This run uses the IHP SG13G2 PDK with a modified .lib file. The gates' delay, capacitance and power values were changed, so the results differ from those of the original IHP SG13G2. The other PDK files (.lef, .gds, wire RC) are unchanged.

==> src/rtl/fp_div_pkg.sv <==
// Shared definitions for the FDIV.S issue/complete controller: NaN constant,
// flag bit positions, controller states and the operand class record.
package fp_div_pkg;

    localparam logic [31:0] QNAN = 32'h7FC00000;

    localparam int FLAG_NV = 4;
    localparam int FLAG_DZ = 3;
    localparam int FLAG_OF = 2;
    localparam int FLAG_UF = 1;
    localparam int FLAG_NX = 0;

    typedef enum logic [2:0] {
        S_IDLE,
        S_CLASS,
        S_ISSUE,
        S_WAIT,
        S_RESP,
        S_DRAIN
    } state_t;

    typedef struct packed {
        logic zero;
        logic inf;
        logic nan;
        logic snan;
        logic sub;
    } fpclass_t;

    function automatic logic [31:0] signed_inf(input logic s);
        return {s, 8'hFF, 23'd0};
    endfunction

    function automatic logic [31:0] signed_zero(input logic s);
        return {s, 31'd0};
    endfunction

endpackage

==> src/rtl/fp_class32.sv <==
// Single-precision operand classifier; the sign bit is irrelevant here, so only
// the magnitude field is taken.
module fp_class32
    import fp_div_pkg::*;
(
    input  logic [30:0] mag,
    output fpclass_t    cls
);

    logic [7:0]  exp_f;
    logic [22:0] frac_f;

    assign exp_f  = mag[30:23];
    assign frac_f = mag[22:0];

    always_comb begin
        cls.zero = (exp_f == 8'h00) && (frac_f == 23'd0);
        cls.sub  = (exp_f == 8'h00) && (frac_f != 23'd0);
        cls.inf  = (exp_f == 8'hFF) && (frac_f == 23'd0);
        cls.nan  = (exp_f == 8'hFF) && (frac_f != 23'd0);
        cls.snan = (exp_f == 8'hFF) && (frac_f != 23'd0) && !frac_f[22];
    end

endmodule

==> src/rtl/fp_div_ctrl.sv <==
// FDIV.S issue/complete controller: resolves IEEE special cases, drives the divider,
// repairs OF/UF encodings and accrues fflags. FP_DIV_CTRL_FTZ_EN flushes subnormal inputs to zero.
module fp_div_ctrl
    import fp_div_pkg::*;
#(
    parameter int TAG_W    = 5,
    parameter int WAIT_MAX = 15
) (
    input  logic             clk,
    input  logic             rst,
    input  logic             in_valid,
    output logic             in_ready,
    input  logic [31:0]      in_a,
    input  logic [31:0]      in_b,
    input  logic [TAG_W-1:0] in_tag,
    input  logic             flush,
    output logic             div_start,
    output logic [31:0]      div_a,
    output logic [31:0]      div_b,
    input  logic [31:0]      div_y,
    input  logic [4:0]       div_flags,
    input  logic             div_valid,
    output logic             out_valid,
    input  logic             out_ready,
    output logic [31:0]      out_y,
    output logic [4:0]       out_flags,
    output logic [TAG_W-1:0] out_tag,
    output logic [4:0]       fflags,
    input  logic             fflags_clr,
    output logic             busy
);

    localparam int WD_W = $clog2(WAIT_MAX + 1);

`ifdef FP_DIV_CTRL_FTZ_EN
    localparam bit FTZ = 1'b1;
`else
    localparam bit FTZ = 1'b0;
`endif

    state_t           state_q, state_d;
    logic [31:0]      a_q, a_d, b_q, b_d;
    logic [TAG_W-1:0] tag_q, tag_d;
    logic [31:0]      y_q, y_d;
    logic [4:0]       fl_q, fl_d;
    logic [4:0]       fflags_q, fflags_d;
    logic [WD_W-1:0]  wd_q, wd_d, wd_inc;

    fpclass_t ca, cb;
    logic     sgn, a_zero, b_zero, a_fin_nz, b_fin_nz;
    logic     spec_hit;
    logic [31:0] spec_y;
    logic [4:0]  spec_fl;
    logic     out_hs;

    fp_class32 u_class_a (.mag(a_q[30:0]), .cls(ca));
    fp_class32 u_class_b (.mag(b_q[30:0]), .cls(cb));

    assign sgn      = a_q[31] ^ b_q[31];
    assign a_zero   = ca.zero | (FTZ & ca.sub);
    assign b_zero   = cb.zero | (FTZ & cb.sub);
    assign a_fin_nz = !a_zero && !ca.inf && !ca.nan;
    assign b_fin_nz = !b_zero && !cb.inf && !cb.nan;
    assign wd_inc   = wd_q + WD_W'(1);

    // Special-case resolution; rule order matters, the first match wins.
    always_comb begin
        spec_hit = 1'b1;
        spec_y   = QNAN;
        spec_fl  = 5'd0;
        if (ca.nan || cb.nan) begin
            spec_fl[FLAG_NV] = ca.snan | cb.snan;
        end else if ((a_zero && b_zero) || (ca.inf && cb.inf)) begin
            spec_fl[FLAG_NV] = 1'b1;
        end else if (a_fin_nz && b_zero) begin
            spec_y           = signed_inf(sgn);
            spec_fl[FLAG_DZ] = 1'b1;
        end else if (ca.inf) begin
            spec_y = signed_inf(sgn);
        end else if (cb.inf || (a_zero && b_fin_nz)) begin
            spec_y = signed_zero(sgn);
        end else begin
            spec_hit = 1'b0;
        end
    end

    always_comb begin
        state_d = state_q;
        a_d     = a_q;
        b_d     = b_q;
        tag_d   = tag_q;
        y_d     = y_q;
        fl_d    = fl_q;
        wd_d    = wd_q;
        case (state_q)
            S_IDLE: begin
                if (in_valid) begin
                    a_d     = in_a;
                    b_d     = in_b;
                    tag_d   = in_tag;
                    state_d = S_CLASS;
                end
            end
            S_CLASS: begin
                if (flush) begin
                    state_d = S_IDLE;
                end else if (spec_hit) begin
                    y_d     = spec_y;
                    fl_d    = spec_fl;
                    state_d = S_RESP;
                end else begin
                    state_d = S_ISSUE;
                end
            end
            S_ISSUE: begin
                wd_d    = '0;
                state_d = flush ? S_IDLE : S_WAIT;
            end
            S_WAIT: begin
                if (flush) begin
                    state_d = S_DRAIN;
                end else if (div_valid) begin
                    state_d = S_RESP;
                    if (div_flags[FLAG_OF]) begin
                        y_d  = signed_inf(sgn);
                        fl_d = 5'd0;
                        fl_d[FLAG_OF] = 1'b1;
                        fl_d[FLAG_NX] = 1'b1;
                    end else if (div_flags[FLAG_UF]) begin
                        y_d  = signed_zero(sgn);
                        fl_d = 5'd0;
                        fl_d[FLAG_UF] = 1'b1;
                        fl_d[FLAG_NX] = 1'b1;
                    end else begin
                        y_d  = div_y;
                        fl_d = div_flags;
                        fl_d[FLAG_DZ] = 1'b0;
                    end
                end else if (wd_inc == WD_W'(WAIT_MAX)) begin
                    y_d     = QNAN;
                    fl_d    = 5'd0;
                    fl_d[FLAG_NV] = 1'b1;
                    state_d = S_RESP;
                end else begin
                    wd_d = wd_inc;
                end
            end
            S_RESP: begin
                if (flush || out_ready) state_d = S_IDLE;
            end
            S_DRAIN: begin
                // The abandoned op's response (or its timeout) is swallowed here.
                if (div_valid || (wd_inc == WD_W'(WAIT_MAX))) state_d = S_IDLE;
                else wd_d = wd_inc;
            end
            default: state_d = S_IDLE;
        endcase
    end

    assign out_hs = (state_q == S_RESP) && out_ready && !flush;

    always_comb begin
        fflags_d = fflags_q;
        if (out_hs && fflags_clr) fflags_d = fl_q;
        else if (out_hs)          fflags_d = fflags_q | fl_q;
        else if (fflags_clr)      fflags_d = 5'd0;
    end

    always_ff @(posedge clk) begin
        if (rst) begin
            state_q  <= S_IDLE;
            a_q      <= '0;
            b_q      <= '0;
            tag_q    <= '0;
            y_q      <= '0;
            fl_q     <= '0;
            fflags_q <= '0;
            wd_q     <= '0;
        end else begin
            state_q  <= state_d;
            a_q      <= a_d;
            b_q      <= b_d;
            tag_q    <= tag_d;
            y_q      <= y_d;
            fl_q     <= fl_d;
            fflags_q <= fflags_d;
            wd_q     <= wd_d;
        end
    end

    assign in_ready  = (state_q == S_IDLE);
    assign busy      = (state_q != S_IDLE);
    assign div_start = (state_q == S_ISSUE);
    assign out_valid = (state_q == S_RESP);
    assign div_a     = a_q;
    assign div_b     = b_q;
    assign out_y     = y_q;
    assign out_flags = fl_q;
    assign out_tag   = tag_q;
    assign fflags    = fflags_q;

endmodule

==> config.mk <==
export PLATFORM = ihp-sg13g2
export DESIGN_NAME = fp_div_ctrl
export DESIGN_NICKNAME = d
export VERILOG_FILES = /design/src/rtl/fp_div_pkg.sv /design/src/rtl/fp_class32.sv /design/src/rtl/fp_div_ctrl.sv
export SDC_FILE = /design/constraint.sdc
export NUM_CORES = 1
export LEC_CHECK = 0
export BUFFER_PORTS_ARGS = -buffer_cell sg13g2_buf_2
export CORE_AREA = 25 25 196 148
export DETAILED_ROUTE_END_ITERATION = 10
export DIE_AREA = 0 0 221 173
export LIB_FILES = /design/modified/sg13g2_stdcell_typ_1p20V_25C.lib
export PLACE_DENSITY = 0.88
export SLEW_MARGIN = 20
export SYNTH_ARGS = -nofsm -noshare
export SYNTH_HDL_FRONTEND = slang
export SYNTH_SLANG_ARGS = --single-unit
==> constraint.sdc <==
create_clock -name clk -period 1.7 [get_ports clk]
set_clock_uncertainty 0.2 [all_clocks]
set_input_delay 0.255 -clock clk [delete_from_list [all_inputs] [get_ports clk]]
set_output_delay 0.255 -clock clk [all_outputs]
set_load 0.03 [all_outputs]
==> ihp-sg13g2_excerpts/config.mk <==
# Some lines of ihp-sg13g2/config.mk
# A value set with ?= is a default, which the design's own settings replace.
export DONT_USE_CELLS += \
sg13g2_lgcp_1 \
sg13g2_sighold \
sg13g2_slgcp_1 \
sg13g2_dfrbp_2
export CORE_MARGIN ?= 17.5
export PLACE_DENSITY ?= 0.65
export MIN_ROUTING_LAYER    ?= Metal2
export MAX_ROUTING_LAYER    ?= Metal5
==> ihp-sg13g2_excerpts/tech.lef <==
# Some lines of ihp-sg13g2/lef/sg13g2_tech.lef
LAYER Metal1
  TYPE ROUTING ;
  DIRECTION HORIZONTAL ;
  PITCH 0.42 ;
  WIDTH 0.16 ;
END Metal1
LAYER Metal2
  TYPE ROUTING ;
  DIRECTION VERTICAL ;
  PITCH 0.48 ;
  WIDTH 0.20 ;
END Metal2
LAYER Metal3
  TYPE ROUTING ;
  DIRECTION HORIZONTAL ;
  PITCH 0.42 ;
  WIDTH 0.20 ;
END Metal3
LAYER Metal4
  TYPE ROUTING ;
  DIRECTION VERTICAL ;
  PITCH 0.48 ;
  WIDTH 0.20 ;
END Metal4
LAYER Metal5
  TYPE ROUTING ;
  DIRECTION HORIZONTAL ;
  PITCH 0.42 ;
  WIDTH 0.20 ;
END Metal5
# Some lines of ihp-sg13g2/lef/sg13g2_stdcell.lef
SITE CoreSite
  CLASS CORE ;
  SIZE 0.48 BY 3.78 ;
END CoreSite
==> ihp-sg13g2_excerpts/setRC.tcl <==
# Some lines of ihp-sg13g2/setRC.tcl
# kohm/um and pF/um, for estimates until the routed wires are extracted.
set_layer_rc -layer Metal2 -resistance 2.53519E-03 -capacitance 1.69121E-04
set_layer_rc -layer Metal3 -resistance 1.54329E-03 -capacitance 1.82832E-04
set_layer_rc -layer Metal4 -resistance 6.31424E-04 -capacitance 1.66454E-04
set_layer_rc -layer Metal5 -resistance 6.84051E-04 -capacitance 8.57431E-05
set_wire_rc -signal -resistance 2.07259E-03 -capacitance 1.73072E-04
set_wire_rc -clock -resistance 2.48603E-03 -capacitance 1.44812E-04
==> ihp-sg13g2_excerpts/modified/cells.lib <==
/* Modified .lib (not the original IHP SG13G2 values) */
/* An excerpt, not the whole library; the values are the modified ones that the flow read. Cells:
   for some kinds of gate, the type with the most instances after synthesis of run 1. It also covers
   part of the worst setup path after layout of run 1. Some of that path's arcs have their delay
   table, with only the index points near the path's slews and loads. Further tables are examples,
   with their first few index points only. Everything else is left out. */
/* /design/modified/sg13g2_stdcell_typ_1p20V_25C.lib (modified) */
library (sg13g2_stdcell_typ_1p20V_25C) {
  delay_model : table_lookup;
  capacitive_load_unit (1,pf);
  leakage_power_unit : "1pW";
  time_unit : "1ns";
  voltage_unit : "1V";
  nom_voltage : 1.2;
  power_lut_template (POWER_7x7ds1) {
    variable_1 : input_transition_time;
    variable_2 : total_output_net_capacitance;
  }
  lu_table_template (TIMING_DELAY_7x7ds1) {
    variable_1 : input_net_transition;
    variable_2 : total_output_net_capacitance;
  }
  power_lut_template (passive_POWER_7x1ds1) {
    variable_1 : input_transition_time;
  }
  cell (sg13g2_a21oi_1) {
    area : 9.072;
    cell_leakage_power : 116.767;
    pin (Y) {
      direction : "output";
      function : "!((A1*A2)+B1)";
      timing () {
        related_pin : "A2";
        timing_sense : negative_unate;
        timing_type : combinational;
        cell_rise (TIMING_DELAY_7x7ds1) {
          index_1 ("0.0186, 0.0966, 0.174");
          index_2 ("0.001, 0.0234");
          values ( \
            "0.0576928, 0.195774", \
            "0.0872807, 0.230619", \
            "0.105143, 0.25985" \
          );
        }
      }
      internal_power () {
        related_pin : "B1";
        rise_power (POWER_7x7ds1) {
          index_1 ("0.0186, 0.0966");
          index_2 ("0.001, 0.0234");
          values ( \
            "0.00185202, 0.00222153", \
            "0.00180293, 0.00201601" \
          );
        }
      }
    }
    pin (A1) {
      direction : "input";
      capacitance : 0.00295364;
    }
    pin (A2) {
      direction : "input";
      capacitance : 0.0029885;
    }
    pin (B1) {
      direction : "input";
      capacitance : 0.00282072;
    }
  }
  cell (sg13g2_and2_1) {
    area : 9.072;
    cell_leakage_power : 220.176;
    pin (X) {
      direction : "output";
      function : "(A*B)";
      timing () {
        related_pin : "A";
        timing_sense : positive_unate;
        timing_type : combinational;
        cell_rise (TIMING_DELAY_7x7ds1) {
          index_1 ("0.0186, 0.0966");
          index_2 ("0.001, 0.0234");
          values ( \
            "0.0742532, 0.151292", \
            "0.110306, 0.188434" \
          );
        }
      }
    }
    pin (A) {
      direction : "input";
      capacitance : 0.00231373;
    }
    pin (B) {
      direction : "input";
      capacitance : 0.00230787;
    }
  }
  cell (sg13g2_buf_1) {
    area : 7.2576;
    cell_leakage_power : 143.412;
    pin (X) {
      direction : "output";
      function : "A";
    }
    pin (A) {
      direction : "input";
      capacitance : 0.0024671;
    }
  }
  cell (sg13g2_buf_2) {
    area : 9.072;
    pin (X) {
      direction : "output";
      function : "A";
      timing () {
        related_pin : "A";
        timing_sense : positive_unate;
        timing_type : combinational;
        cell_rise (TIMING_DELAY_7x7ds1) {
          index_1 ("0.0186, 0.0966, 0.174, 0.3294");
          index_2 ("0.001, 0.0468, 0.078");
          values ( \
            "0.0403692, 0.0908654, 0.122376", \
            "0.067326, 0.118601, 0.150077", \
            "0.0847678, 0.137109, 0.168633", \
            "0.11001, 0.165396, 0.196407" \
          );
        }
      }
    }
    pin (A) {
      direction : "input";
      capacitance : 0.00285499;
    }
  }
  cell (sg13g2_dfrbpq_1) {
    area : 48.9888;
    cell_leakage_power : 597.304;
    pin (Q) {
      direction : "output";
      function : "IQ";
      timing () {
        related_pin : "CLK";
        timing_sense : non_unate;
        timing_type : rising_edge;
        cell_fall (TIMING_DELAY_7x7ds1) {
          index_1 ("0.0186, 0.0966");
          index_2 ("0.001, 0.0234");
          values ( \
            "0.120342, 0.163112", \
            "0.149677, 0.192545" \
          );
        }
      }
    }
    pin (CLK) {
      direction : "input";
      capacitance : 0.00293586;
      internal_power () {
        rise_power (passive_POWER_7x1ds1) {
          index_1 ("0.0186, 0.0966, 0.174");
          values ( \
            "0.0127038, 0.0122596, 0.0122899" \
          );
        }
      }
    }
    pin (D) {
      direction : "input";
      capacitance : 0.0015048;
    }
    pin (RESET_B) {
      direction : "input";
      capacitance : 0.00539186;
    }
    ff (IQ,IQN) {
      clear : "RESET_B'";
      clocked_on : "CLK";
      next_state : "D";
    }
  }
  cell (sg13g2_inv_1) {
    area : 5.4432;
    cell_leakage_power : 90.0946;
    pin (Y) {
      direction : "output";
      function : "!(A)";
      timing () {
        related_pin : "A";
        timing_sense : negative_unate;
        timing_type : combinational;
        cell_rise (TIMING_DELAY_7x7ds1) {
          index_1 ("0.0186, 0.0966, 0.174");
          index_2 ("0.001, 0.0234");
          values ( \
            "0.0222099, 0.0916887", \
            "0.0430201, 0.137569", \
            "0.053416, 0.173912" \
          );
        }
      }
    }
    pin (A) {
      direction : "input";
      capacitance : 0.00321154;
    }
  }
  cell (sg13g2_mux2_1) {
    area : 18.144;
    cell_leakage_power : 231.559;
    pin (X) {
      direction : "output";
      function : "(!S*A0)+(S*A1)";
      timing () {
        related_pin : "A0";
        timing_sense : positive_unate;
        timing_type : combinational;
        cell_rise (TIMING_DELAY_7x7ds1) {
          index_1 ("0.0186, 0.0966, 0.174");
          index_2 ("0.001, 0.0234, 0.039");
          values ( \
            "0.0754296, 0.142855, 0.185236", \
            "0.109336, 0.177079, 0.219553", \
            "0.13241, 0.201005, 0.243615" \
          );
        }
      }
    }
    pin (A0) {
      direction : "input";
      capacitance : 0.0035591;
    }
    pin (A1) {
      direction : "input";
      capacitance : 0.0036923;
    }
    pin (S) {
      direction : "input";
      capacitance : 0.0064644;
    }
  }
  cell (sg13g2_nand2_1) {
    area : 7.2576;
    cell_leakage_power : 127.556;
    pin (Y) {
      direction : "output";
      function : "!(A*B)";
      internal_power () {
        related_pin : "B";
        rise_power (POWER_7x7ds1) {
          index_1 ("0.0186, 0.0966");
          index_2 ("0.001, 0.0234, 0.039");
          values ( \
            "0.00166879, 0.00179501, 0.0017739", \
            "0.00153828, 0.00167855, 0.001683" \
          );
        }
      }
    }
    pin (A) {
      direction : "input";
      capacitance : 0.00256848;
    }
    pin (B) {
      direction : "input";
      capacitance : 0.00265053;
    }
  }
  cell (sg13g2_nand4_1) {
    area : 10.8864;
    pin (Y) {
      direction : "output";
      function : "!(A*B*C*D)";
      timing () {
        related_pin : "D";
        timing_sense : negative_unate;
        timing_type : combinational;
        cell_fall (TIMING_DELAY_7x7ds1) {
          index_1 ("0.0186, 0.0966");
          index_2 ("0.001, 0.0234");
          values ( \
            "0.0738311, 0.232192", \
            "0.0968267, 0.258087" \
          );
        }
      }
    }
    pin (A) {
      direction : "input";
      capacitance : 0.00255522;
    }
    pin (B) {
      direction : "input";
      capacitance : 0.0026792;
    }
    pin (C) {
      direction : "input";
      capacitance : 0.00269587;
    }
    pin (D) {
      direction : "input";
      capacitance : 0.00266941;
    }
  }
  cell (sg13g2_nor2_1) {
    area : 7.2576;
    cell_leakage_power : 90.3866;
    pin (Y) {
      direction : "output";
      function : "!(A+B)";
    }
    pin (A) {
      direction : "input";
      capacitance : 0.00294946;
    }
    pin (B) {
      direction : "input";
      capacitance : 0.00283149;
    }
  }
  cell (sg13g2_nor4_1) {
    area : 10.8864;
    pin (Y) {
      direction : "output";
      function : "!(A+B+C+D)";
      timing () {
        related_pin : "B";
        timing_sense : negative_unate;
        timing_type : combinational;
        cell_rise (TIMING_DELAY_7x7ds1) {
          index_1 ("0.0186, 0.0966");
          index_2 ("0.001, 0.0234, 0.039");
          values ( \
            "0.0865589, 0.294696, 0.437625", \
            "0.106107, 0.315203, 0.458599" \
          );
        }
      }
    }
    pin (A) {
      direction : "input";
      capacitance : 0.00289715;
    }
    pin (B) {
      direction : "input";
      capacitance : 0.00291291;
    }
    pin (C) {
      direction : "input";
      capacitance : 0.00288316;
    }
    pin (D) {
      direction : "input";
      capacitance : 0.00274761;
    }
  }
  cell (sg13g2_o21ai_1) {
    area : 9.072;
    cell_leakage_power : 140.57;
    pin (Y) {
      direction : "output";
      function : "!((A1+A2)*B1)";
      timing () {
        related_pin : "A1";
        timing_sense : negative_unate;
        timing_type : combinational;
        cell_rise (TIMING_DELAY_7x7ds1) {
          index_1 ("0.0966, 0.174, 0.3294");
          index_2 ("0.001, 0.0234, 0.039");
          values ( \
            "0.115371, 0.309799, 0.440043", \
            "0.1378, 0.343356, 0.474077", \
            "0.169618, 0.40477, 0.54098" \
          );
        }
      }
    }
    pin (A1) {
      direction : "input";
      capacitance : 0.00441673;
    }
    pin (A2) {
      direction : "input";
      capacitance : 0.00437619;
    }
    pin (B1) {
      direction : "input";
      capacitance : 0.00420462;
    }
  }
  cell (sg13g2_or3_1) {
    area : 12.7008;
    cell_leakage_power : 237.75;
    pin (X) {
      direction : "output";
      function : "(A+B+C)";
      timing () {
        related_pin : "A";
        timing_sense : positive_unate;
        timing_type : combinational;
        cell_fall (TIMING_DELAY_7x7ds1) {
          index_1 ("0.0186, 0.0966");
          index_2 ("0.001, 0.0234");
          values ( \
            "0.142273, 0.222463", \
            "0.171171, 0.251527" \
          );
        }
      }
    }
    pin (A) {
      direction : "input";
      capacitance : 0.00329467;
    }
    pin (B) {
      direction : "input";
      capacitance : 0.00321009;
    }
    pin (C) {
      direction : "input";
      capacitance : 0.00305191;
    }
  }
  cell (sg13g2_tiehi) {
    area : 7.2576;
    cell_leakage_power : 52.2595;
    pin (L_HI) {
      direction : "output";
      function : "1";
    }
  }
  cell (sg13g2_xor2_1) {
    area : 14.5152;
    cell_leakage_power : 195.906;
    pin (X) {
      direction : "output";
      function : "(A^B)";
      timing () {
        related_pin : "A";
        timing_sense : non_unate;
        timing_type : combinational;
        cell_rise (TIMING_DELAY_7x7ds1) {
          index_1 ("0.0186, 0.0966");
          index_2 ("0.001, 0.0234, 0.039");
          values ( \
            "0.060488, 0.196387, 0.289464", \
            "0.0899598, 0.23048, 0.32386" \
          );
        }
      }
    }
    pin (A) {
      direction : "input";
      capacitance : 0.0063198;
    }
    pin (B) {
      direction : "input";
      capacitance : 0.00564917;
    }
  }
}
The following results are with the modified .lib, not the original.
Use of the excerpt's cells after synthesis of run 1
- instances and area (library cell ; number ; total area (um^2)):
    nand2_1 ; 184 ; 1335.4
    a21oi_1 ; 124 ; 1124.9
    dfrbpq_1 ; 118 ; 5780.7
    buf_1 ; 39 ; 283.0
    nor2_1 ; 27 ; 196.0
    o21ai_1 ; 15 ; 136.1
    nor4_1 ; 12 ; 130.6
    inv_1 ; 12 ; 65.3
    or3_1 ; 11 ; 139.7
    nand4_1 ; 8 ; 87.1
    buf_2 ; 7 ; 63.5
    and2_1 ; 5 ; 45.4
    xor2_1 ; 2 ; 29.0
    mux2_1 ; 1 ; 18.1
    tiehi ; 1 ; 7.3
    types not in the excerpt (15) ; 76 ; 847.1
    all cells ; 642 ; 10289.2

Cell delays on the worst setup path of the routed design of run 1
Extracted parasitics: loads include the wires, and delays are computed at the effective capacitance, not at the whole load.
- path kind: reg2reg
- launch clock arrival: 0.2564 ns
- arc by arc (library cell ; arc ; edges ; input wire delay (ns) ; input transition (ns) ; load (pF) ; cell delay (ns)):
    dfrbpq_1 ; CLK -> Q ; rise -> fall ; 0.0000 ; 0.0178 ; 0.0154 ; 0.1474
    nor4_1 ; B -> Y ; fall -> rise ; 0.0001 ; 0.0431 ; 0.0053 ; 0.1325
    buf_1 ; A -> X ; rise -> rise ; 0.0001 ; 0.1157 ; 0.0104 ; 0.0834
    nand4_1 ; D -> Y ; rise -> fall ; 0.0002 ; 0.0381 ; 0.0118 ; 0.1566
    o21ai_1 ; A1 -> Y ; fall -> rise ; 0.0001 ; 0.1563 ; 0.0039 ; 0.1593
    buf_2 ; A -> X ; rise -> rise ; 0.0000 ; 0.1044 ; 0.0130 ; 0.0825
    o21ai_1 ; A1 -> Y ; rise -> fall ; 0.0002 ; 0.0288 ; 0.0038 ; 0.0751
    buf_2 ; A -> X ; fall -> fall ; 0.0000 ; 0.0594 ; 0.0195 ; 0.0756
    buf_4 ; A -> X ; fall -> fall ; 0.0003 ; 0.0306 ; 0.0410 ; 0.0687
    or3_1 ; A -> X ; fall -> fall ; 0.0007 ; 0.0323 ; 0.0077 ; 0.1712
    a21oi_1 ; A2 -> Y ; fall -> rise ; 0.0001 ; 0.0502 ; 0.0078 ; 0.1120
- arrival time: 1.5225 ns
- data required time: 1.6450 ns
- path slack: 0.1225 ns

The following results are with the modified .lib, not the original.
==> results of run 1 <==
-- through the flow --
stage	power, mW	instance area (um2)	hold WS (ns)	util [%]	cells
4_1_cts	10.5	16500	0.0114	79.9	1163
3_3_place_gp	6.42	13400	0.0321	64.9	1010
3_5_place_dp	6.47	13400	0.0361	64.9	1010
2_1_floorplan	5.82	11100	0.0239	-	759
6_report	10.6	16500	0.0378	80.3	1167
5_1_grt	10.9	16500	0.0292	80.3	1167
-- cell usage after synthesis, types with 7 or more instances --
master    number  share of area, %
nand3_1       24               2.1
buf_2          7              0.62
buf_1         39               2.8
inv_1         12              0.63
a22oi_1        7              0.74
nor4_1        12               1.3
nor2b_1        7              0.62
or3_1         11               1.4
nand4_1        8              0.85
o21ai_1       15               1.3
dfrbpq_1     118                56
nand2_1      184                13
nor3_1        12               1.1
nor2_1        27               1.9
a21oi_1      124                11
-- repair_timing --
item | 4_1_cts | 5_1_grt
hold buffers | 94 | 0
setup buffers | 0 | 4
hold endpoints to repair | 92 | 0
endpoints found under the setup margin | 0 | 36
resized for setup | 0 | 4
-- state kept, by name, indices dropped and copies added (netlist names) --
register	cells
state_q	3
out_flags	5
div_a	32
out_y	32
div_b	32
wd_q	4
fflags	5
out_tag	5
-- critical path, delay by kind of cell, from the launching register on --
| kind | cells | cell delay [ns] |
|---|---|---|
| buffers and inverters | 4 | 0.31 |
| AND/OR/NAND/NOR | 3 | 0.46 |
| flip-flops | 1 | 0.15 |
| AO/OA/AOI/OAI | 3 | 0.35 |
-- cell type report --
cell class | count | area, um2 | area share, %
sequential | 118 | 5780 | 34.9
tie | 118 | 856 | 5.18
inverter | 12 | 65.3 | 0.395
timing repair buffer | 398 | 4210 | 25.5
clock buffer | 49 | 1500 | 9.09
clock inverter | 10 | 54.4 | 0.329
multi-input combinational | 462 | 4070 | 24.6
-- layer usage --
layer	up-vias	global-route usage (%)	routed length (um)
Metal4	8	0.532	1840
Metal5	-	0	16
Metal2	2923	27.6	16500
Metal1	3202	-	-
Metal3	261	16.5	13300
-- path summary, 6_finish.rpt --
check	endpoint	cells after the start
max reg2reg	out_y[28]$_SDFFE_PP0P_	10
min	out_flags[0]$_SDFFE_PP0P_	5
min reg2reg	out_y[15]$_SDFFE_PP0P_	2
max	out_y[28]$_SDFFE_PP0P_	10
-- power by group through the flow --
stage	Clock (mW)	Combinational, mW	Sequential [mW]
6_report	3.90	1.71	4.93
5_1_grt	4.09	1.87	4.96
4_1_cts	3.92	1.66	4.92
3_5_place_dp	0	1.52	4.95
3_3_place_gp	0	1.49	4.93
2_1_floorplan	0	0.692	5.13
-- logic make-up after synthesis --
logic type                Yosys count
and+or+nand+nor                   307
xor gates and xnor gates            3
other                               1
muxes                               1
DFF                               118
AOI/OAI and AO/OA                 151
buffers and inverters              61
==> results.cfg, run 1 <==
[clock_network]
cts_tree = done
clockBufferDepth = 3
cts-root-buf = buf_8
clk_pin_slew_worst_paths_ns = 0.02
clock_latency_ns = 0.26
ctsHtreeMaxLevel = 5
cts_made_buffers = 49
cts_sinks = 118

[power]
p_clk_share_pct = 37.0
p_per_area_mw_per_mm2 = 638
leakagePower_nw = 448
p_int_mw = 8.20
ir_worst_vdd_v = 0.0224
switchingPower_mw = 2.35
p_sw_share_pct = 22.3
p_seq_share_pct = 46.8
combPwrFrac_pct = 16.2

[worst_setup_path]
worstSetupStartpointType = flip-flop
worstPathMaxFanout = 8
end_kind = flip-flop
critPathSlowestCell = or3_1
cp.required_ns = 1.65
slowest_delay_ns = 0.17
critical_path_class = flip-flop to flip-flop
cp-startpoint = div_b[4]$_SDFFE_PP0P_
critical_path_arrival_ns = 1.52
path_cells = nor4_1, buf_1, nand4_1, o21ai_1, buf_2, o21ai_1, buf_2, buf_4, or3_1, a21oi_1
reg2reg_slack_ns = 0.12
reg2reg_from = div_b[4]$_SDFFE_PP0P_

[grt]
grt_use_total_pct = 10.9
antenna_found_initial = 0
overflow = 0
grt_max_degree = 17
grt_pass1_wl_mm = 47.2
first_global_vias = 6482

[finish]
drive_gt1_share_pct = 25.4
syn_to_final_growth_pct = 60.8
nFillCells = 797
final_common_cell = buf_2
n_antenna_cell = 0
final_cell_mix = buf_2, nand2_1, a21oi_1
fin_nets = 1272

[synth]
synthSimpleGateAreaFrac_pct = 25.0
synth-compound-area-share_pct = 13.7
syn_area_mm2 = 0.0103
synth-seq-cells = 118
ys_types = 30
synth_flop_cell = dfrbpq_1
synth_comb_area_leader = simple AND/OR/NAND/NOR gates
syn-instance-count = 642
synth-xor-area-share_pct = 0.423
synthMuxAreaShare_pct = 0.176
yosys_warnings = 1
yosysSeqAreaShare_pct = 56.2
syn_avg_cell_area_um2 = 16.0

[floorplanning]
io_pins = 228
num_tap_cells = 0
fp.dieW_um = 221
start_util_pct = 49.9
dieArea_mm2 = 0.0382
coreArea_mm2 = 0.0206
num_rows = 32
die_y_um = 173

[job]
drv_cap = 0

[timing]
slew_headroom_pct = 87.6
drv_fanout = 1
drv_slew = 0
layout_min_cycle_time_ns = 1.58
finalSetupViolCount = 0
min_period_over_period_pct = 92.8
final.setup.tns_ns = 0
tightest_slew_ns = 0.311
hold_violations = 0
fin_ws_ns = 0.122
fmaxAchievable_mhz = 634

[detailed_routing]
final_antenna_net_count = 0
num_vias = 6394
via_per_inst = 5.48
drc_errors = 0
routed_wl_mm = 31.6
wl_per_cell_um = 27.1
detail_route.first_pass.iterations = 5
drt_iter0_drc = 430

[place]
dpl_worst_slack_ns = 0.0401
hpwl_mm = 22.9
place_congestion = 0.592
port_buffers = 226

[min_path]
hold_path.class = input port to flip-flop
hold_start = div_flags[0]

[status]
violations = max-fanout violations
status = finished with violations
Note: power is estimated with default switching activity, not from simulation.
==> run 2, diff against run 1 <==
--- a/config.mk
+++ b/config.mk
@@ -9,6 +9,7 @@
 export CORE_AREA = 25 25 196 148
 export DETAILED_ROUTE_END_ITERATION = 10
 export DIE_AREA = 0 0 221 173
+export GPL_TIMING_DRIVEN = 0
 export LIB_FILES = /design/modified/sg13g2_stdcell_typ_1p20V_25C.lib
 export PLACE_DENSITY = 0.88
 export SLEW_MARGIN = 20
==> constraint.sdc (replaced) <==
create_clock -name clk -period 1.5 [get_ports clk]
set_clock_uncertainty 0.2 [all_clocks]
set_input_delay 0.225 -clock clk [delete_from_list [all_inputs] [get_ports clk]]
set_output_delay 0.225 -clock clk [all_outputs]
set_load 0.05 [all_outputs]
The following results are with the modified .lib, not the original.
==> run 2 against run 1 <==
Compared with the run above: the run ends with max-fanout violations, negative setup slack unresolved; global-route usage increased by 1.4 points; sequential power up 14%; clock power increased by 16%; critical path depth decreased by 2; clock-buffer cell count rose by 1; routed wire length rose by 17%; via count is 7.5% higher; flip-flop and latch count is the same.
==> results.cfg, run 2 (synthesis gave the netlist of run 1 again) <==
[finish]
regArea_mm2 = 0.00584
syn_to_final_growth_pct = 70.4
postLayoutCellArea_mm2 = 0.0175
final_cell_mix = buf_2, nand2_1, tiehi
fin_cells = 1210
drive_gt1_share_pct = 33.6
final_common_cell = buf_2
multi_input_area_mm2 = 0.00437
fin_nets = 1314
nFillCells = 687
n_antenna_cell = 0
finalCoreUtilization_pct = 85.1

[grt]
grt_max_degree = 17
grt_pass1_wl_mm = 52.5
overflow = 0
antenna_found_initial = 0
grt_use_total_pct = 12.3
first_global_vias = 6848

[worst_setup_path]
worstSetupStartpointType = flip-flop
worstPathMaxFanout = 8
critical_path_arrival_ns = 1.62
reg2reg_slack_ns = -0.16
r2r_cells = 8
path_cells = buf_2, buf_2, mux2_1, and2_1, a221oi_1, o21ai_1, a22oi_1, nor2_1
critical_path_class = flip-flop to flip-flop
end_kind = flip-flop
critPathSlowestCell = a221oi_1
slowest_delay_ns = 0.34
crit_path_frequent_cell = buf_2
reg2reg_from = state_q[1]$_SDFFE_PP0P_
cp.required_ns = 1.46
reg2reg_to = state_q[0]$_SDFFE_PP0P_

[timing]
fmaxAchievable_mhz = 604
slew_headroom_pct = 83.8
final.setup.tns_ns = -1.04
finalSetupViolCount = 31
grt_setup_unrepaired = true
drv_fanout = 1
min_period_over_period_pct = 110
fin_ws_ns = -0.157
hold_violations = 0
tightest_slew_ns = 0.407
holdWs_ns = 0.0448
layout_min_cycle_time_ns = 1.66
drv_slew = 0

[detailed_routing]
final_antenna_net_count = 0
routed_wl_mm = 37.0
via_per_inst = 5.68
wl_per_cell_um = 30.6
wl_metal4_mm = 2.57
wl_metal3_mm = 15.3
drt_iter0_drc = 614
detail_route.first_pass.iterations = 4
wl_metal2_mm = 19.2
num_vias = 6876
highest_layer = Metal5
drc_errors = 0

[floorplanning]
num_tap_cells = 0
start_util_pct = 49.9
dieArea_mm2 = 0.0382
die_y_um = 173
num_rows = 32
io_pins = 228
coreArea_mm2 = 0.0206
fp.dieW_um = 221

[clock_network]
clockBufferDepth = 3
cts_made_buffers = 49
clock_latency_ns = 0.26
cts-root-buf = buf_8
ctsHtreeMaxLevel = 5
clk_pin_slew_worst_paths_ns = 0.02
cts_sinks = 118
cts_tree = done

[min_path]
hold_start = out_y[9]$_SDFFE_PP0P_
hold_end = out_y[9]$_SDFFE_PP0P_
min_delay_path_depth = 2
hold_path.class = flip-flop to flip-flop

[power]
ir_worst_vdd_v = 0.0111
p_per_area_mw_per_mm2 = 719
power_mw = 12.6
leakagePower_nw = 427

[status]
violations = max-fanout violations, negative setup slack
status = finished with violations

[place]
place_congestion = 0.589
dpl.cell_count = 1025
dpl_worst_slack_ns = -0.455
port_buffers = 225
place_area_mm2 = 0.0135
hpwl_mm = 24.4

[job]
drv_cap = 0
[run 2: cell count changes in the layout (fill, tap and decap cells not counted), sizes merged]
cell         before  now
buf             353  395
dlygate4sd3      94   95
[run 2: worst max path at each step]
| stage | from | to | cells past startpoint |
|---|---|---|---|
| 6_report | state_q[1]$_SDFFE_PP0P_ | state_q[0]$_SDFFE_PP0P_ | 8 |
| 5_1_grt | state_q[1]$_SDFFE_PP0P_ | state_q[0]$_SDFFE_PP0P_ | 8 |
| 3_3_place_gp | div_a[8]$_SDFFE_PP0P_ | out_y[31]$_SDFFE_PP0P_ | 8 |
| 2_1_floorplan | state_q[0]$_SDFFE_PP0P_ | div_a[13]$_SDFFE_PP0P_ | 9 |
| 3_5_place_dp | div_a[8]$_SDFFE_PP0P_ | out_y[5]$_SDFFE_PP0P_ | 11 |
| 4_1_cts | div_b[21]$_SDFFE_PP0P_ | out_y[30]$_SDFFE_PP0P_ | 11 |
[run 2: power breakdown]
group	switching, mW	internal [mW]
combinational	1.55	0.885
sequential	0.188	5.44
clock	1.39	3.14
total	3.14	9.46
[run 2: repair_timing]
item / 4_1_cts / 5_1_grt
gates resized for setup: 41 / 64
setup buffers: 21 / 12
pin swaps: 18 / 59
endpoints found under the setup margin: 46 / 47
hold buffers: 95 / 0
endpoints found under the hold margin: 93 / 0
[run 2: final cells by class]
cell class	count	share of cell area, %
sequential	118	33.3
timing repair buffer	392	25.1
inverter	12	0.383
buffer	48	2.48
tie	118	4.88
multi-input combinational	462	24.9
clock inverter	10	0.310
clock buffer	50	8.62
[run 2: per-layer routing]
metal | global-route usage, % | up-vias
Metal4 | 0.758 | 4
Metal1 | - | 3292
Metal3 | 18.3 | 351
Metal2 | 31.3 | 3229
Metal5 | 0 | -
[run 2: worst max-delay path: cells and delay by family, from the launching register on]
| kind | cells | cell delay [ns] |
|---|---|---|
| buffers and inverters | 2 | 0.18 |
| multiplexers | 1 | 0.16 |
| AO/OA/AOI/OAI | 3 | 0.71 |
| AND/OR/NAND/NOR | 2 | 0.17 |
| flip-flops | 1 | 0.14 |
==> run 3, diff against run 2 <==
--- a/config.mk
+++ b/config.mk
@@ -16,3 +16,4 @@
 export SYNTH_ARGS = -nofsm -noshare
 export SYNTH_HDL_FRONTEND = slang
 export SYNTH_SLANG_ARGS = --single-unit
+export TNS_END_PERCENT = 30
The following results are with the modified .lib, not the original.
==> run 3 against run 2 <==
Compared with the run above: the run still ends with max-fanout violations, negative setup slack unresolved; hold slack got worse by 0.0014 ns; global-route usage increased by 0.11 points; non-clock buffer count is 2 higher; cell area stayed put; clock power hardly changed; setup slack gained 0.056 ns; via count increased by 0.99%; sequential power barely moved; fmax increased by 3.5%; total power fell by 0.44%; routed wire length grew 0.98%; highest routed layer unchanged.
==> results.cfg, run 3 (synthesis gave the netlist of run 1 again) <==
[detailed_routing]
final_antenna_net_count = 0
num_vias = 6944
via_per_inst = 5.73
drt_iter0_drc = 567
wl_per_cell_um = 30.9
detail_route.first_pass.iterations = 5
drc_errors = 0
routed_wl_mm = 37.4

[worst_setup_path]
critical_path_buf_inv_count = 7
critical_path_arrival_ns = 1.55
end_kind = flip-flop
r2r_cells = 14
critPathSlowestCell = dfrbpq_1
slowest_delay_ns = 0.15
cp.depth = 14
reg2reg_slack_ns = -0.10
reg2reg_to = out_y[12]$_SDFFE_PP0P_
crit_path_frequent_cell = buf_2
worstPathMaxFanout = 8
crit_family = buffers and inverters
critical_path_class = flip-flop to flip-flop
reg2reg_from = div_b[11]$_SDFFE_PP0P_
cp.required_ns = 1.45
path_cells = nor4_2, nand4_1, buf_2, o21ai_1, buf_2, buf_2, nor2_2, nor2b_1, buf_2, buf_2, buf_8, buf_16, nand3_1, a21oi_1
worstSetupStartpointType = flip-flop

[timing]
drv_fanout = 1
slew_headroom_pct = 84.6
grt_setup_unrepaired = true
min_period_over_period_pct = 107
tightest_slew_ns = 0.387
holdWs_ns = 0.0434
layout_min_cycle_time_ns = 1.60
final.setup.tns_ns = -1.53
finalSetupViolCount = 33
fin_ws_ns = -0.100
drv_slew = 0
fmaxAchievable_mhz = 625
hold_violations = 0

[clock_network]
clock_latency_ns = 0.26
cts_made_buffers = 49
cts-root-buf = buf_8
clk_pin_slew_worst_paths_ns = 0.02
cts_sinks = 118
cts_tree = done
clockBufferDepth = 3
ctsHtreeMaxLevel = 5

[floorplanning]
num_rows = 32
num_tap_cells = 0
start_util_pct = 49.9
fp.dieW_um = 221
coreArea_mm2 = 0.0206
dieArea_mm2 = 0.0382
io_pins = 228
die_y_um = 173

[grt]
grt_use_total_pct = 12.4
antenna_found_initial = 0
grt_pass1_wl_mm = 52.9
overflow = 0
first_global_vias = 6904
grt_max_degree = 17

[job]
drv_cap = 0

[min_path]
min_delay_path_depth = 2
hold_end = out_y[17]$_SDFFE_PP0P_
hold_start = out_y[17]$_SDFFE_PP0P_
hold_path.class = flip-flop to flip-flop

[place]
place_area_mm2 = 0.0135
dpl.cell_count = 1025
place_congestion = 0.579
port_buffers = 225
hpwl_mm = 24.4

[power]
ir_worst_vdd_v = 0.0268
p_per_area_mw_per_mm2 = 715
leakagePower_nw = 431
power_mw = 12.5

[finish]
fin_cells = 1211
n_antenna_cell = 0
final_cell_mix = buf_2, nand2_1, tiehi
drive_gt1_share_pct = 30.7
postLayoutCellArea_mm2 = 0.0175
fin_nets = 1316
syn_to_final_growth_pct = 70.4
final_common_cell = buf_2

[status]
status = finished with violations
violations = max-fanout violations, negative setup slack
## run 3: changes by cell type in the layout (fill, tap and decap cells not counted), sizes merged
cell / delta
buf: -1
dlygate4sd3: +2
## run 3: metal layers
metal	up-vias	routed length, um	global-route usage [%]
Metal1	3294	-	-
Metal2	3250	19000	30.9
Metal3	396	15000	18.1
Metal4	4	3390	1.82
Metal5	-	37	0
## run 3: report_power, final
group,internal (mW),switching (mW)
logic,0.887,1.56
clock network,3.13,1.36
registers,5.42,0.183
## run 3: tightest hold or removal path, stage by stage (launching register included)
cell and delay [ns]:
dfrbpq_1 0.13, nand2_1 0.03, a21oi_1 0.05
## run 3: through the flow
| step | setup slack, ns | utilization [%] |
|---|---|---|
| after floorplan | -0.0593 | - |
| after global placement | -0.255 | 64.0 |
| after detailed placement | -0.465 | 65.4 |
| after CTS | -0.0339 | 83.4 |
| after global routing | -0.198 | 85.1 |
| final | -0.100 | 85.1 |
## run 3: how the worst max path moves through the flow
stage | slack [ns] | start | end
after global routing | -0.20 | div_b[11]$_SDFFE_PP0P_ | out_y[22]$_SDFFE_PP0P_
final | -0.10 | div_b[11]$_SDFFE_PP0P_ | out_y[12]$_SDFFE_PP0P_
after CTS | -0.03 | div_b[0]$_SDFFE_PP0P_ | out_flags[3]$_SDFFE_PP0P_
after detailed placement | -0.46 | div_a[10]$_SDFFE_PP0P_ | out_flags[4]$_SDFFE_PP0P_
after floorplan | -0.06 | div_a[2]$_SDFFE_PP0P_ | out_y[31]$_SDFFE_PP0P_
after global placement | -0.25 | div_a[8]$_SDFFE_PP0P_ | out_y[31]$_SDFFE_PP0P_
## run 3: area by class of cell
| cell class | instances | area (um2) |
|---|---|---|
| Clock buffer | 49 | 1500 |
| Multi-Input combinational cell | 462 | 4310 |
| Fill cell | 677 | 3080 |
| Tie cell | 118 | 856 |
| Inverter | 12 | 67.1 |
| Clock inverter | 10 | 54.4 |
| Buffer | 48 | 472 |
| Timing Repair Buffer | 394 | 4470 |
| Sequential cell | 118 | 5800 |
## run 3: timing repair
action                                  4_1_cts  5_1_grt
resized for setup                            53       49
endpoints found under the setup margin       47       50
setup buffers                                19       12
hold endpoints to repair                     95        0
hold buffers                                 97        0
gates cloned                                  0        0
pin swaps                                    34       39
